--- config.mk ---
export PLATFORM = asap7
export DESIGN_NAME = xs3_convert_arbiter
export DESIGN_NICKNAME = d
export VERILOG_FILES = /design/src/rtl/xs3_pkg.sv /design/src/rtl/xs3_core.sv /design/src/rtl/xs3_convert_arbiter.sv
export SDC_FILE = /design/constraint.sdc
export NUM_CORES = 1
export LEC_CHECK = 0
export ABC_CLOCK_PERIOD_IN_PS = 1180
export BUFFER_PORTS_ARGS = -buffer_cell BUFx4_ASAP7_75t_R
export CAP_MARGIN = 40
export CORE_UTILIZATION = 45
export CORNER = WC
export DETAILED_ROUTE_END_ITERATION = 8
export PLACE_DENSITY = 0.69
export SETUP_SLACK_MARGIN = 50.0
export SLEW_MARGIN = 15
export SYNTH_ARGS = -nofsm -noshare
export SYNTH_HDL_FRONTEND = slang
export SYNTH_SLANG_ARGS = --single-unit
--- constraint.sdc ---
# times in ps, capacitances in fF
create_clock -name clk -period 1180 [get_ports clk]
set_input_delay 177 -clock clk [delete_from_list [all_inputs] [get_ports clk]]
set_output_delay 177 -clock clk [all_outputs]
set_load 2 [all_outputs]
--- src/rtl/xs3_pkg.sv ---
// Shared definitions for the Excess-3 conversion arbiter: FSM states, bias
// constants and the per-digit validity check used by the converter.
package xs3_pkg;

    typedef enum logic [1:0] {
        IDLE  = 2'd0,
        LATCH = 2'd1,
        CONV  = 2'd2,
        DONE  = 2'd3
    } state_t;

    localparam logic [7:0] XS3_BIAS = 8'h33;
    localparam logic [7:0] ERR_CODE = 8'hFF;

    localparam logic [3:0] BCD_MAX = 4'd9;
    localparam logic [3:0] XS3_MIN = 4'd3;
    localparam logic [3:0] XS3_MAX = 4'd12;

    // A BCD digit is 0..9; an Excess-3 digit is the same range shifted by 3.
    function automatic logic digit_valid(input logic [3:0] digit, input logic dir);
        if (dir)
            return (digit >= XS3_MIN) && (digit <= XS3_MAX);
        return digit <= BCD_MAX;
    endfunction

endpackage

--- src/rtl/xs3_core.sv ---
// Combinational 2-digit converter: BCD -> Excess-3 (dir=0) or Excess-3 -> BCD
// (dir=1). Invalid operands yield ERR_CODE with valid low.
module xs3_core
    import xs3_pkg::*;
(
    input  logic [7:0] op,
    input  logic       dir,
    output logic [7:0] res,
    output logic       valid
);

    // With every digit in range no nibble carries or borrows, so one 8-bit add does both digits.
    always_comb begin
        valid = digit_valid(op[7:4], dir) && digit_valid(op[3:0], dir);
        if (!valid)
            res = ERR_CODE;
        else if (dir)
            res = op - XS3_BIAS;
        else
            res = op + XS3_BIAS;
    end

endmodule

--- src/rtl/xs3_convert_arbiter.sv ---
// Round-robin arbiter sharing one xs3_core among NREQ requesters.
// Optional decode direction is enabled by defining XS3_DECODE_EN.
module xs3_convert_arbiter
    import xs3_pkg::*;
#(
    parameter int NREQ = 3,
    parameter int IDW  = 3
) (
    input  logic              clk,
    input  logic              rst_n,
    input  logic [NREQ-1:0]   req,
    input  logic [8*NREQ-1:0] din,
`ifdef XS3_DECODE_EN
    input  logic [NREQ-1:0]   dir,
`endif
    output logic [NREQ-1:0]   grant,
    output logic              done,
    output logic [7:0]        dout,
    output logic [IDW-1:0]    dout_id,
    output logic              err,
    output logic              busy
);

    state_t state;
    state_t next_state;

    logic [IDW-1:0]  rr_ptr;
    logic [IDW-1:0]  grant_idx;
    logic [NREQ-1:0] grant_r;
    logic [7:0]      op_r;
    logic [7:0]      res_r;
    logic            err_r;
    logic [IDW-1:0]  id_r;

    logic [IDW-1:0]  pick_idx;
    logic            pick_found;
    int              pick_cand;
    logic [7:0]      op_sel;
    logic [7:0]      core_res;
    logic            core_valid;
    logic            dir_r;

    // First requester at or after rr_ptr, wrapping at NREQ.
    always_comb begin
        pick_idx   = '0;
        pick_found = 1'b0;
        pick_cand  = 0;
        for (int i = 0; i < NREQ; i++) begin
            pick_cand = int'(rr_ptr) + i;
            if (pick_cand >= NREQ)
                pick_cand = pick_cand - NREQ;
            if (!pick_found && req[pick_cand]) begin
                pick_found = 1'b1;
                pick_idx   = IDW'(pick_cand);
            end
        end
    end

    always_comb begin
        op_sel = 8'h00;
        for (int i = 0; i < NREQ; i++) begin
            if (grant_idx == IDW'(i))
                op_sel = din[8*i +: 8];
        end
    end

`ifdef XS3_DECODE_EN
    logic dir_sel;

    always_comb begin
        dir_sel = 1'b0;
        for (int i = 0; i < NREQ; i++) begin
            if (grant_idx == IDW'(i))
                dir_sel = dir[i];
        end
    end

    always_ff @(posedge clk or negedge rst_n) begin
        if (!rst_n)
            dir_r <= 1'b0;
        else if (state == LATCH)
            dir_r <= dir_sel;
    end
`else
    assign dir_r = 1'b0;
`endif

    xs3_core u_core (
        .op    (op_r),
        .dir   (dir_r),
        .res   (core_res),
        .valid (core_valid)
    );

    always_ff @(posedge clk or negedge rst_n) begin
        if (!rst_n)
            state <= IDLE;
        else
            state <= next_state;
    end

    always_comb begin
        next_state = state;
        unique case (state)
            IDLE:    if (|req) next_state = LATCH;
            LATCH:   next_state = CONV;
            CONV:    next_state = DONE;
            DONE:    next_state = IDLE;
            default: next_state = IDLE;
        endcase
    end

    always_comb begin
        done = (state == DONE);
        busy = (state != IDLE);
    end

    // Result registers load on entry to DONE and hold until the next DONE.
    always_ff @(posedge clk or negedge rst_n) begin
        if (!rst_n) begin
            rr_ptr    <= '0;
            grant_idx <= '0;
            grant_r   <= '0;
            op_r      <= 8'h00;
            res_r     <= 8'h00;
            err_r     <= 1'b0;
            id_r      <= '0;
        end else begin
            case (state)
                IDLE: begin
                    if (pick_found) begin
                        grant_idx <= pick_idx;
                        grant_r   <= NREQ'(1) << pick_idx;
                    end
                end
                LATCH: op_r <= op_sel;
                CONV: begin
                    res_r <= core_res;
                    err_r <= !core_valid;
                    id_r  <= grant_idx;
                end
                DONE: begin
                    grant_r <= '0;
                    rr_ptr  <= (grant_idx == IDW'(NREQ - 1)) ? '0 : grant_idx + 1'b1;
                end
                default: ;
            endcase
        end
    end

    assign grant   = grant_r;
    assign dout    = res_r;
    assign dout_id = id_r;
    assign err     = err_r;

endmodule

### Word-level counts from Yosys, hierarchy flattened

Cells that the tools add are included.

* reductions and logical operators: 13
* muxes and demuxes: 27
* magnitude comparators: 8
* equal/unequal tests: 7
* add/sub/neg operators: 7
* shift operators: 1

Operators with widths (count)
* 32-bit by 4-bit less-than comparator with 1-bit output, second input constant: 3
* 32-bit 2-to-1 mux: 3
* 8-bit 2-to-1 mux: 4
* 3-bit 2-to-1 mux: 5
* 4-bit by 2-bit subtractor with 5-bit output, second input constant: 2
* 1-bit 2-to-1 mux: 9
* 8-bit by 6-bit adder with 8-bit output, second input constant: 1
* 4-bit by 2-bit greater-or-equal comparator with 1-bit output, second input constant: 2
* 4-bit <= comparator, second input constant: 2
* 2-bit one-hot mux with 4 select lines: 1
* 1-bit binary-select mux with 2-bit select: 3
* 3-bit one-hot mux with 2 select lines: 1
* 3-bit by 1-bit adder with 4-bit output, second input constant: 1
* 3-bit by 2-bit adder with 4-bit output, second input constant: 1
* 2-bit equality test, second input constant: 2
* 2-bit != test, second input constant: 2
* 2-bit AND reduction: 2
* 2-bit nonzero test: 2
* 3-bit by 2-bit subtractor with 4-bit output, second input constant: 1
* 3-bit by 1-bit adder with 3-bit output, second input constant: 1
* 3-bit by 1-bit equality test with 1-bit output, second input constant: 1
* 3-bit by 2-bit equality test with 1-bit output, second input constant: 1
* 3-bit by 2-bit greater-or-equal comparator with 1-bit output, second input constant: 1
* 1-bit logical AND: 3
* other kinds (7): 9

* output and inout port bits: 17
* word-level logic and storage cells: 71
* input bits: 29
* bits in registers: 31

### Longest topological paths before layout

Gate-level depths: netlist of run 1.

* depth in word-level cells: 15
* gate-level depth with buffers: 7

### By module

A second synthesis of run 1 with hierarchy kept.

* cells, all modules: 247
* area total of the unflattened synthesis: 32.003 um^2

Modules (own cells, without submodules)
* xs3_convert_arbiter: times used 1, area an instance 25.632 um^2, cells an instance 192, sequential area each 11.751 um^2
* xs3_core: times used 1, area an instance 6.371 um^2, cells an instance 55, sequential area each 0.000 um^2

### Least setup slack after synthesis of run 1

Ideal clock, no wire load.

* path kind: input to register
* start: input port req[1]
* end: register grant_r[0], in the netlist grant[0]
* setup slack: 734.6 ps
* library setup time: 10.9 ps
* arrival: 434.4 ps
* cell stages on the path: 6
* required time: 1169.1 ps
* cells stage by stage: OR2x2 > OR4x1 > OA211x2 > OA21x2 > AO32x1 > BUFx3

* word-level cells in the longest chain between the ends: 13
* elaborated cells on any way between the ends: 24

RTL lines
* start: declaration: RTL line xs3_convert_arbiter.sv:11 `input logic [NREQ-1:0] req,`
* 1-bit binary-select mux with 2-bit select: RTL line xs3_convert_arbiter.sv:52 `if (!pick_found && req[pick_cand]) begin`
* 1-bit 2-to-1 mux (not written as such) (2 in series): RTL line xs3_convert_arbiter.sv:52
* 1-bit 2-to-1 mux: RTL line xs3_convert_arbiter.sv:52
* 1-bit logical NOT: RTL line xs3_convert_arbiter.sv:52
* 1-bit logical AND: RTL line xs3_convert_arbiter.sv:52
* 1-bit 2-to-1 mux: RTL line xs3_convert_arbiter.sv:52
* 1-bit logical NOT: RTL line xs3_convert_arbiter.sv:52
* 1-bit logical AND: RTL line xs3_convert_arbiter.sv:52
* 3-bit 2-to-1 mux: RTL line xs3_convert_arbiter.sv:52
* 1-bit by 3-bit << shifter with 3-bit output: RTL line xs3_convert_arbiter.sv:133 `grant_r <= NREQ'(1) << pick_idx;`
* 3-bit 2-to-1 mux: RTL line xs3_convert_arbiter.sv:131 `if (pick_found) begin`
* 3-bit one-hot mux with 2 select lines: RTL line xs3_convert_arbiter.sv:129 `case (state)`
* end signal: assignment: RTL line xs3_convert_arbiter.sv:133
* end: declaration: RTL line xs3_convert_arbiter.sv:29 `logic [NREQ-1:0] grant_r;`

Several ways; a longest one is shown, not always the timed one. The select of a mux whose other input is x is not followed.
A chain may end at the register's enable or synchronous reset.

### Final worst setup path of run 1

* start: register state[1]
* end: output port done

* word-level cells in the longest chain between the ends: 1

RTL lines
* start: declaration: RTL line xs3_convert_arbiter.sv:24 `state_t state;`
* start signal: assignment: RTL line xs3_convert_arbiter.sv:99 `state <= next_state;`
* 2-bit equality test: RTL line xs3_convert_arbiter.sv:114 `done = (state == DONE);`
* end: declaration: RTL line xs3_convert_arbiter.sv:17 `output logic done,`

Every way passes these cells.

==> results.cfg, run 1 <==
[placed_design]
place_ws_ps = 706
numPortBuffers = 45
dp.cells = 309
postPlaceCellArea_sq_um = 32.6
gp_congestion = 0.510
dp.final_hpwl_microns = 371

[power_and_ir_drop]
p_leak_nw = 311
irDropWorstVdd_mv = 0.838
powerDensity_mw_per_mm2 = 4630

[sta]
grt_setup_unrepaired = no
drv_slew = 0
tns_ps = 0
final-setup-viol-count = 0
hold_viol_final = 0
fin_ws_ps = 633
timing.hold.ws_ps = 82.3
max_freq_mhz = 1830
skew_ps = 6.23
worstMarginPinSlew_ps = 213
slew_headroom_pct = 33.4
fin_crit_ps = 547
timing.final.crit_share_pct = 46.3

[critical_path]
path_cells = OR2x2 > INVx1 > BUFx4
worst_setup_path_end_kind = output pin
crit_path_start_kind = flip-flop
crit_required_ps = 1003
critPathSlowestCell = DFFASRHQNx1
critPathBufInv = 2
setup.worst_path.start = state[1]$_DFFE_PN0P_
critPathMaxFanout = 8
r2r-start = grant_idx[1]$_DFFE_PN0P_
cpLargestDelayFamily = flip-flops
slowest_delay_ps = 138
arrival_ps = 370
path_class = reg2out

[floorplan]
dieHeight_microns = 9.66
pin_count = 46
fp-row-count = 28
initial_utilization_pct = 45.9
core_sq_um = 57.6
die_area_sq_um = 93.3
die_w_microns = 9.66

[finish]
antenna_cells = 0
syn_to_final_growth_pct = 26.5
drive_gt1_share_pct = 36.9
stdcell_count = 316
seqCellArea_sq_um = 11.8
nNetsFinal = 289
multi_input_area_sq_um = 12.0
stdcell_area_sq_um = 33.4
fillers = 333

[yosys]
synthFlopType = DFFASRHQNx1
synth_comb_area_leader = compound AO/OA/AOI/OAI gates
synthArstFlopShare_pct = 100
synth_area_per_cell_sq_um = 0.138
netlist.top_cell.by_area = DFFASRHQNx1
ys_ff_latch = 31
syn-cell-area_sq_um = 26.4
synth_area_leaders = DFFASRHQNx1 (45%), OA21x2 (6.6%), AO21x1 (5.6%), AO32x1 (5.3%), INVx1 (4.8%)
synth_cell_types = 26
synthAdderAreaFrac_pct = 0.497
syn_inst = 192
ys_seq_area_share_pct = 44.5
synthXorXnorAreaFrac_pct = 2.43
synth_compound_area_share_pct = 27.3
yosys.area_share.simple_pct = 15.4
yosys_warnings = 1
synthMostInstantiatedCell = DFFASRHQNx1
synthTopCellsByCount = DFFASRHQNx1 (31), INVx1 (29), AO21x1 (17), OA21x2 (17), AND2x2 (14)
netlist.area_leader.share_pct = 44.5

[route]
num_vias = 1905
ant_nets = 0
routed_wl_microns = 485
first_iter_violations = 43
wl_per_cell_microns = 1.53
drt_pass1_iterations = 4
drc = 0
avgViaCountPerCell = 6.03

[hold_path]
hold_path.class = reg2reg
holdCritStartpoint = dout[4]$_DFFE_PN0P_

[clocking]
cts_tree = built
cts_root_buf = BUFx2
cts_resized = 0
cts-htree-levels = 2
hold_buffers = 0
cts_buffers = 5
cts.clk_slew.worst_paths_ps = 47
clock_latency_ps = 73
postCtsSetupRepairBufs = 0
clock_sinks = 31
clk_path_buf_depth = 2

[global_route]
overflow = 0
grt_pass1_wl_microns = 795
grt_max_degree = 32
first_global_vias = 1830
track_usage_pct = 6.81

[outcome]
status = completed

[run]
drv_cap = 0
[worst register-to-register path: cells and delay by family, from the launching register on]
| kind | cells | stage delay [ps] |
|---|---|---|
| AO/OA/AOI/OAI | 2 | 86 |
| AND/OR/NAND/NOR | 2 | 121 |
| flip-flops | 1 | 156 |
| buffers and inverters | 1 | 41 |
[worst paths after layout]
path                                    endpoint  slack [ps]  cells after the start
max                                         done         633                      3
min                          dout[4]$_DFFE_PN0P_          82                      1
max reg2reg                  op_r[0]$_DFFE_PN0P_         754                      5
min reg2reg                  dout[4]$_DFFE_PN0P_          82                      1
max in group asynchronous  rr_ptr[2]$_DFFE_PN0P_        1026                      1
min in group asynchronous    op_r[6]$_DFFE_PN0P_         114                      1
[metrics by stage]
stage,utilization [%],power [mW]
detailed placement,56.7,0.139
finish,58.0,0.155
floorplan,-,0.127
global placement,56.7,0.139
CTS,58.0,0.155
global route,58.0,0.161
[kinds of logic (layout without fill, tap and decap cells)]
logic type | Yosys count | in the layout
simple gates | 46 | 46
buf+inv | 43 | 81
other cells | 1 | 31
xor+xnor | 4 | 4
fa+ha+maj | 1 | 1
flops | 31 | 31
compound gates | 66 | 66
[layout make-up]
class                   instances  share of cell area, %
multi-input cells             117                   36.1
flip-flops and latches         31                   35.2
repair buffers                 45                   13.8
well taps                      56                   4.89
tie cells                      31                   4.06
inverters                      29                   3.80
clock buffers                   7                   2.23
[placed cells by master (no fill, tap or decap), types with 3 or more instances in the layout]
master       count
AO21x1          17
AOI22x1          5
DFFASRHQNx1     31
OAI21x1          5
NAND2x1         13
OR3x1            7
INVx1           29
OA21x2          17
AND3x1           5
AND2x2          14
TIEHIx1         31
BUFx2            5
AOI21x1          5
AO32x1          12
OA211x2          4
BUFx4           45
OR2x2            3
[metal layers]
layer / routed length [microns] / global-route usage, %
M2: 190 / 15.3
M3: 214 / 12.0
M4: 58 / 3.63
M5: 22 / 2.74
M6: 0 / 0
M7: 0 / 0
[flip-flops by register name, indices dropped and copies added (netlist names)]
register / cells
op_r: 8
dout: 8
rr_ptr: 3
dout_id: 3
grant_idx: 3
grant: 3
err: 1
state: 2
[power by group]
part / internal (mW) / switching, mW
clock network: 0.00837 / 0.00794
logic: 0.0450 / 0.0356
registers: 0.0419 / 0.0155
No activity file was read; power rests on OpenSTA's default activity.
==> run 2, diff against run 1 <==
--- a/config.mk
+++ b/config.mk
@@ -5,13 +5,14 @@
 export SDC_FILE = /design/constraint.sdc
 export NUM_CORES = 1
 export LEC_CHECK = 0
-export ABC_CLOCK_PERIOD_IN_PS = 1180
+export ABC_AREA = 1
+export ABC_CLOCK_PERIOD_IN_PS = 562
 export BUFFER_PORTS_ARGS = -buffer_cell BUFx4_ASAP7_75t_R
 export CAP_MARGIN = 40
 export CORE_UTILIZATION = 45
 export CORNER = WC
 export DETAILED_ROUTE_END_ITERATION = 8
-export PLACE_DENSITY = 0.69
+export PLACE_DENSITY = 0.68
 export SETUP_SLACK_MARGIN = 50.0
 export SLEW_MARGIN = 15
 export SYNTH_ARGS = -nofsm -noshare
==> constraint.sdc (replaced) <==
# times in ps, capacitances in fF
create_clock -name clk -period 562 [get_ports clk]
set_input_delay 84.3 -clock clk [delete_from_list [all_inputs] [get_ports clk]]
set_output_delay 84.3 -clock clk [all_outputs]
set_load 2 [all_outputs]
==> run 2 against run 1 <==
  * Die area increased by 11%
  * Sequential share of layout area decreased by 5.0 points
  * Largest cell class unchanged
  * Critical path type is now reg2reg
  * Sequential power increased by 77%
==> results.cfg, run 2 <==
[outcome]
status = completed

[floorplan]
core_sq_um = 66.0
initial_utilization_pct = 45.6
dieHeight_microns = 10.2
die_area_sq_um = 104
die_w_microns = 10.2
fp-row-count = 30
pin_count = 46

[clocking]
cts.clk_slew.worst_paths_ps = 47
cts_root_buf = BUFx2
clock_sinks = 31
cts-htree-levels = 2
cts_buffers = 5
hold_buffers = 0
clk_path_buf_depth = 2
clock_latency_ps = 75
cts_tree = built

[finish]
fillers = 411
syn_to_final_growth_pct = 29.4
drive_gt1_share_pct = 31.9
final_common_cell = BUFx4
layout_common_cells = BUFx4 (45), INVx1 (41), DFFASRHQNx1 (31), TIEHIx1 (31), AO21x1 (29)
antenna_cells = 0
stdcell_count = 380
nNetsFinal = 349

[critical_path]
crit_path_start_kind = flip-flop
worst_setup_path_end_kind = flip-flop
critPathSlowestCell = DFFASRHQNx1
crit_required_ps = 607
slowest_delay_ps = 121
path_class = reg2reg
critPathMaxFanout = 4
arrival_ps = 524
path_cells = INVx3 > NAND2x1 > NAND2x1 > NOR2x1 > AOI21x1 > INVx2 > NAND3x1 > NOR2x1 > OR2x2 > OAI21x1

[power_and_ir_drop]
irDropWorstVdd_mv = 2.51
powerDensity_mw_per_mm2 = 10200
p_leak_nw = 380

[hold_path]
hold_path.class = in2async

[sta]
fin_crit_ps = 478
worstMarginPinSlew_ps = 134
final-setup-viol-count = 0
tns_ps = 0
timing.hold.ws_ps = 17.1
drv_slew = 0
max_freq_mhz = 2090
hold_viol_final = 0
skew_ps = 7.77
grt_setup_unrepaired = no
slew_headroom_pct = 58.2
timing.final.crit_share_pct = 85.1

[route]
wl_m2_microns = 209
num_vias = 2210
first_iter_violations = 30
ant_nets = 0
avgViaCountPerCell = 5.82
wl_m3_microns = 263
m4_length_microns = 55
wl_per_cell_microns = 1.46
routed_wl_microns = 553
drc = 0
drt_pass1_iterations = 3

[global_route]
track_usage_pct = 7.16
grt_max_degree = 32
grt_pass1_wl_microns = 940
overflow = 0
first_global_vias = 2165

[placed_design]
gp_congestion = 0.527
numPortBuffers = 45
dp.final_hpwl_microns = 462
dp.cells = 367

[yosys]
syn-cell-area_sq_um = 30.1
synthMostInstantiatedCell = INVx1
synthFlopType = DFFASRHQNx1
synthAdderAreaFrac_pct = 0
ys_seq_area_share_pct = 39.0
yosys.area_share.simple_pct = 19.4
netlist.top_cell.by_area = DFFASRHQNx1
synth_comb_area_leader = compound AO/OA/AOI/OAI gates
synth_cell_types = 26
yosys_warnings = 1
synthArstFlopShare_pct = 100
synth_area_per_cell_sq_um = 0.130
synth_compound_area_share_pct = 29.4
ys_ff_latch = 31
syn_inst = 232
synthXorXnorAreaFrac_pct = 3.19
synth_area_leaders = DFFASRHQNx1 (39%), AO21x1 (8.4%), OAI21x1 (6.6%), INVx1 (6.0%), NAND2x1 (5.5%)
synthTopCellsByCount = INVx1 (41), DFFASRHQNx1 (31), AO21x1 (29)
netlist.area_leader.share_pct = 39.0

[run]
drv_cap = 0
run 2: cell count changes in the layout (fill, tap and decap cells not counted), sizes merged, moves of 6 or more:
cell / before / now
AND2: 14 / 4
AND3: 5 / 11
AO21: 17 / 29
AO32: 12 / 0
AOI21: 5 / 11
BUF: 52 / 62
INV: 29 / 48
NAND2: 13 / 23
NOR2: 2 / 14
OAI21: 5 / 17
run 2: worst paths after layout:
| path | from | end | slack (ps) | cells past startpoint |
|---|---|---|---|---|
| min reg2reg | dout[6]$_DFFE_PN0P_ | dout[6]$_DFFE_PN0P_ | 82 | 1 |
| max | rr_ptr[2]$_DFFE_PN0P_ | grant[0]$_DFFE_PN0P_ | 84 | 10 |
| max reg2reg | rr_ptr[2]$_DFFE_PN0P_ | grant[0]$_DFFE_PN0P_ | 84 | 10 |
| min in group clk | dout[6]$_DFFE_PN0P_ | dout[6]$_DFFE_PN0P_ | 82 | 1 |
| min | rst_n | dout[1]$_DFFE_PN0P_ | 17 | 1 |
| max in group asynchronous | rst_n | rr_ptr[0]$_DFFE_PN0P_ | 500 | 1 |
run 2: what timing repair did:
item                       4_1_cts  5_1_grt
cloned                           0        0
setup buffers                    5        1
gates resized for setup          0        0
setup endpoints to repair        2        5
pin swaps                        0        0
run 2: kinds of logic (layout without fill, tap and decap cells):
family	count (synthesis)	count (layout)
xor gates and xnor gates	6	6
and+or+nand+nor	60	60
AOI/OAI and AO/OA	82	82
other	1	31
DFF	31	31
buffers and inverters	52	110
run 2: power by group:
part           internal, mW  leakage, nW  total (mW)  switching (mW)
Combinational         0.121          290       0.262           0.141
Sequential           0.0831         77.7       0.102          0.0189
Clock                0.0176         12.3      0.0339          0.0163
run 2: worst max-delay path, delay by kind of cell, from the launching register on:
kind                   cells  cell delay (ps)
AOI/OAI and AO/OA          2               61
buffers and inverters      2               56
DFF                        1              121
and+or+nand+nor            6              212
run 2: area by class of cell:
class                      count  area, sq um  share of cell area (%)
clock buffer                   7        0.744                    1.91
inverter                      48         2.25                    5.76
multi-input combinational    148         15.6                    40.1
sequential                    31         11.8                    30.2
tap                           60         1.75                    4.49
tie                           31         1.36                    3.48
timing repair buffer          55         5.48                    14.1
run 2: metrics by stage:
stage          util (%)  area [sq um]  power (mW)  setup slack (ps)
2_1_floorplan         -          31.4       0.318              85.5
3_3_place_gp       57.0          37.6       0.358              54.6
3_5_place_dp       57.0          37.6       0.360              51.0
4_1_cts            58.8          38.8       0.397              62.5
5_1_grt            59.0          39.0       0.417              60.9
6_report           59.0          39.0       0.398              83.7
run 2: per-layer routing:
metal  up-vias  share of wire, %  track usage, %
M4          31               9.9            2.98
M1         896                 -               -
M7           -                 0               0
M3          98                48            14.2
M2        1185                38            15.8
M5           0               4.5            2.06
M6           0                 0               0
==> run 3, diff against run 2 <==
--- a/config.mk
+++ b/config.mk
@@ -9,10 +9,10 @@
 export ABC_CLOCK_PERIOD_IN_PS = 562
 export BUFFER_PORTS_ARGS = -buffer_cell BUFx4_ASAP7_75t_R
 export CAP_MARGIN = 40
-export CORE_UTILIZATION = 45
+export CORE_UTILIZATION = 56
 export CORNER = WC
 export DETAILED_ROUTE_END_ITERATION = 8
-export PLACE_DENSITY = 0.68
+export PLACE_DENSITY = 0.82
 export SETUP_SLACK_MARGIN = 50.0
 export SLEW_MARGIN = 15
 export SYNTH_ARGS = -nofsm -noshare
==> run 3 against run 2 <==
  * Worst setup slack worse by 12 ps
  * Sequential power about the same
  * Utilization is 16 points higher
  * Critical path type unchanged
  * Via count about the same
  * Largest cell class unchanged
  * Final area shrank 1.2%
  * First-iteration DRC count is 47% higher
==> results.cfg, run 3 (synthesized netlist as in run 2, its figures left out) <==
[route]
drt_pass1_iterations = 4
first_iter_violations = 44
ant_nets = 0
num_vias = 2208
wl_m2_microns = 202
wl_m3_microns = 271
drc = 0
avgViaCountPerCell = 5.97
wl_per_cell_microns = 1.48
topRoutingLayerUsed = M5
m4_length_microns = 53
routed_wl_microns = 548

[global_route]
overflow = 0
track_usage_pct = 7.98
grt_pass1_wl_microns = 905
first_global_vias = 1997
grt_max_degree = 32

[clocking]
cts_resized = 0
clock_sinks = 31
cts_root_buf = BUFx2
cts_buffers = 5
hold_buffers = 0
clock_latency_ps = 74
cts.clk_slew.worst_paths_ps = 43
cts-htree-levels = 2
cts_tree = built
clk_path_buf_depth = 2

[critical_path]
critPathMaxFanout = 4
reg2reg_slack_ps = 72
worst_setup_path_end_kind = flip-flop
worst_r2r_path_depth = 10
crit_required_ps = 605
crit_path_start_kind = flip-flop
arrival_ps = 534
path_class = reg2reg
r2r-start = rr_ptr[2]$_DFFE_PN0P_
rr_endpoint = grant[2]$_DFFE_PN0P_

[finish]
drive_gt1_share_pct = 31.4
seqCellArea_sq_um = 11.8
fillers = 288
layout_common_cells = BUFx4 (45), INVx1 (41), DFFASRHQNx1 (31), TIEHIx1 (31), AO21x1 (29)
final_common_cell = BUFx4
syn_to_final_growth_pct = 27.8
multi_input_area_sq_um = 15.6
stdcell_area_sq_um = 38.5
stdcell_count = 370
antenna_cells = 0
nNetsFinal = 346
final_core_util_pct = 75.2

[sta]
final-setup-viol-count = 0
slew_headroom_pct = 60.2
max_freq_mhz = 2040
tns_ps = 0
worstMarginPinSlew_ps = 128
hold_viol_final = 0
timing.final.crit_share_pct = 87.2
fin_crit_ps = 490
skew_ps = 6.74
drv_slew = 0
grt_setup_unrepaired = no

[floorplan]
die_area_sq_um = 87.1
fp-row-count = 26
pin_count = 46
initial_utilization_pct = 58.9
die_w_microns = 9.33
dieHeight_microns = 9.33
core_sq_um = 51.2

[placed_design]
gp_congestion = 0.531
postPlaceCellArea_sq_um = 37.4
dp.final_hpwl_microns = 444
numPortBuffers = 45
dp.cells = 359

[power_and_ir_drop]
p_total_mw = 0.395
powerDensity_mw_per_mm2 = 10300
p_leak_nw = 375
irDropWorstVdd_mv = 2.37

[run]
drv_cap = 0

[outcome]
status = completed

[hold_path]
hold_path.class = in2async
==> run 3: changes by cell type in the layout (fill, tap and decap cells not counted) <==
cell    before  now
BUFx2       12   11
BUFx8        1    2
BUFx10       1    0
BUFx6f       2    1
==> run 3: how the worst max path moves through the flow <==
stage,end,cells after the start,start,slack [ps]
final,grant[2]$_DFFE_PN0P_,10,rr_ptr[2]$_DFFE_PN0P_,72
after global routing,grant[2]$_DFFE_PN0P_,10,rr_ptr[2]$_DFFE_PN0P_,53
after CTS,grant[2]$_DFFE_PN0P_,9,rr_ptr[0]$_DFFE_PN0P_,59
after detailed placement,grant_idx[2]$_DFFE_PN0P_,10,rr_ptr[1]$_DFFE_PN0P_,47
after global placement,grant_idx[2]$_DFFE_PN0P_,10,rr_ptr[1]$_DFFE_PN0P_,62
after floorplan,grant[0]$_DFFE_PN0P_,11,rr_ptr[1]$_DFFE_PN0P_,86
==> run 3: through the flow <==
step	hold slack [ps]	setup slack, ps
2_1_floorplan	56.1	85.5
3_3_place_gp	83.1	61.5
3_5_place_dp	83.9	47.2
4_1_cts	23.2	58.9
5_1_grt	22.2	52.9
6_report	23.2	71.7
==> run 3: worst max-delay path, cell delays in order (launching register included) <==
cell and delay, ps:
DFFASRHQNx1 113, BUFx2 57, NAND2x2 32, XOR2x2 54
OAI21x1 29, NAND2x2 29, NAND2x2 28, OAI21x1 30
INVx2 32, OAI21x1 31, OAI21x1 22
==> run 3: metal layers <==
| metal | vias to the layer above | track usage, % |
|---|---|---|
| M7 | - | 0 |
| M6 | 0 | 0 |
| M5 | 0 | 2.59 |
| M4 | 25 | 2.95 |
| M3 | 119 | 15.8 |
| M2 | 1173 | 17.7 |
| M1 | 891 | - |
==> run 3: power breakdown <==
| part | switching, mW | internal [mW] | leakage [nW] |
|---|---|---|---|
| sequential | 0.0172 | 0.0831 | 77.7 |
| combinational | 0.143 | 0.118 | 285 |
| clock | 0.0163 | 0.0177 | 12.3 |
| total | 0.176 | 0.219 | 375 |
==> run 3: cell type report <==
cell class	instances	area share, %
clock buffer	8	2.05
inverter	48	5.83
multi-input combinational	148	40.6
sequential	31	30.5
tap	52	3.94
tie	31	3.52
timing repair buffer	52	13.5
==> run 3: timing repair <==
item,4_1_cts,5_1_grt
setup endpoints to repair,2,6
setup buffers,1,2
pin swaps,0,0
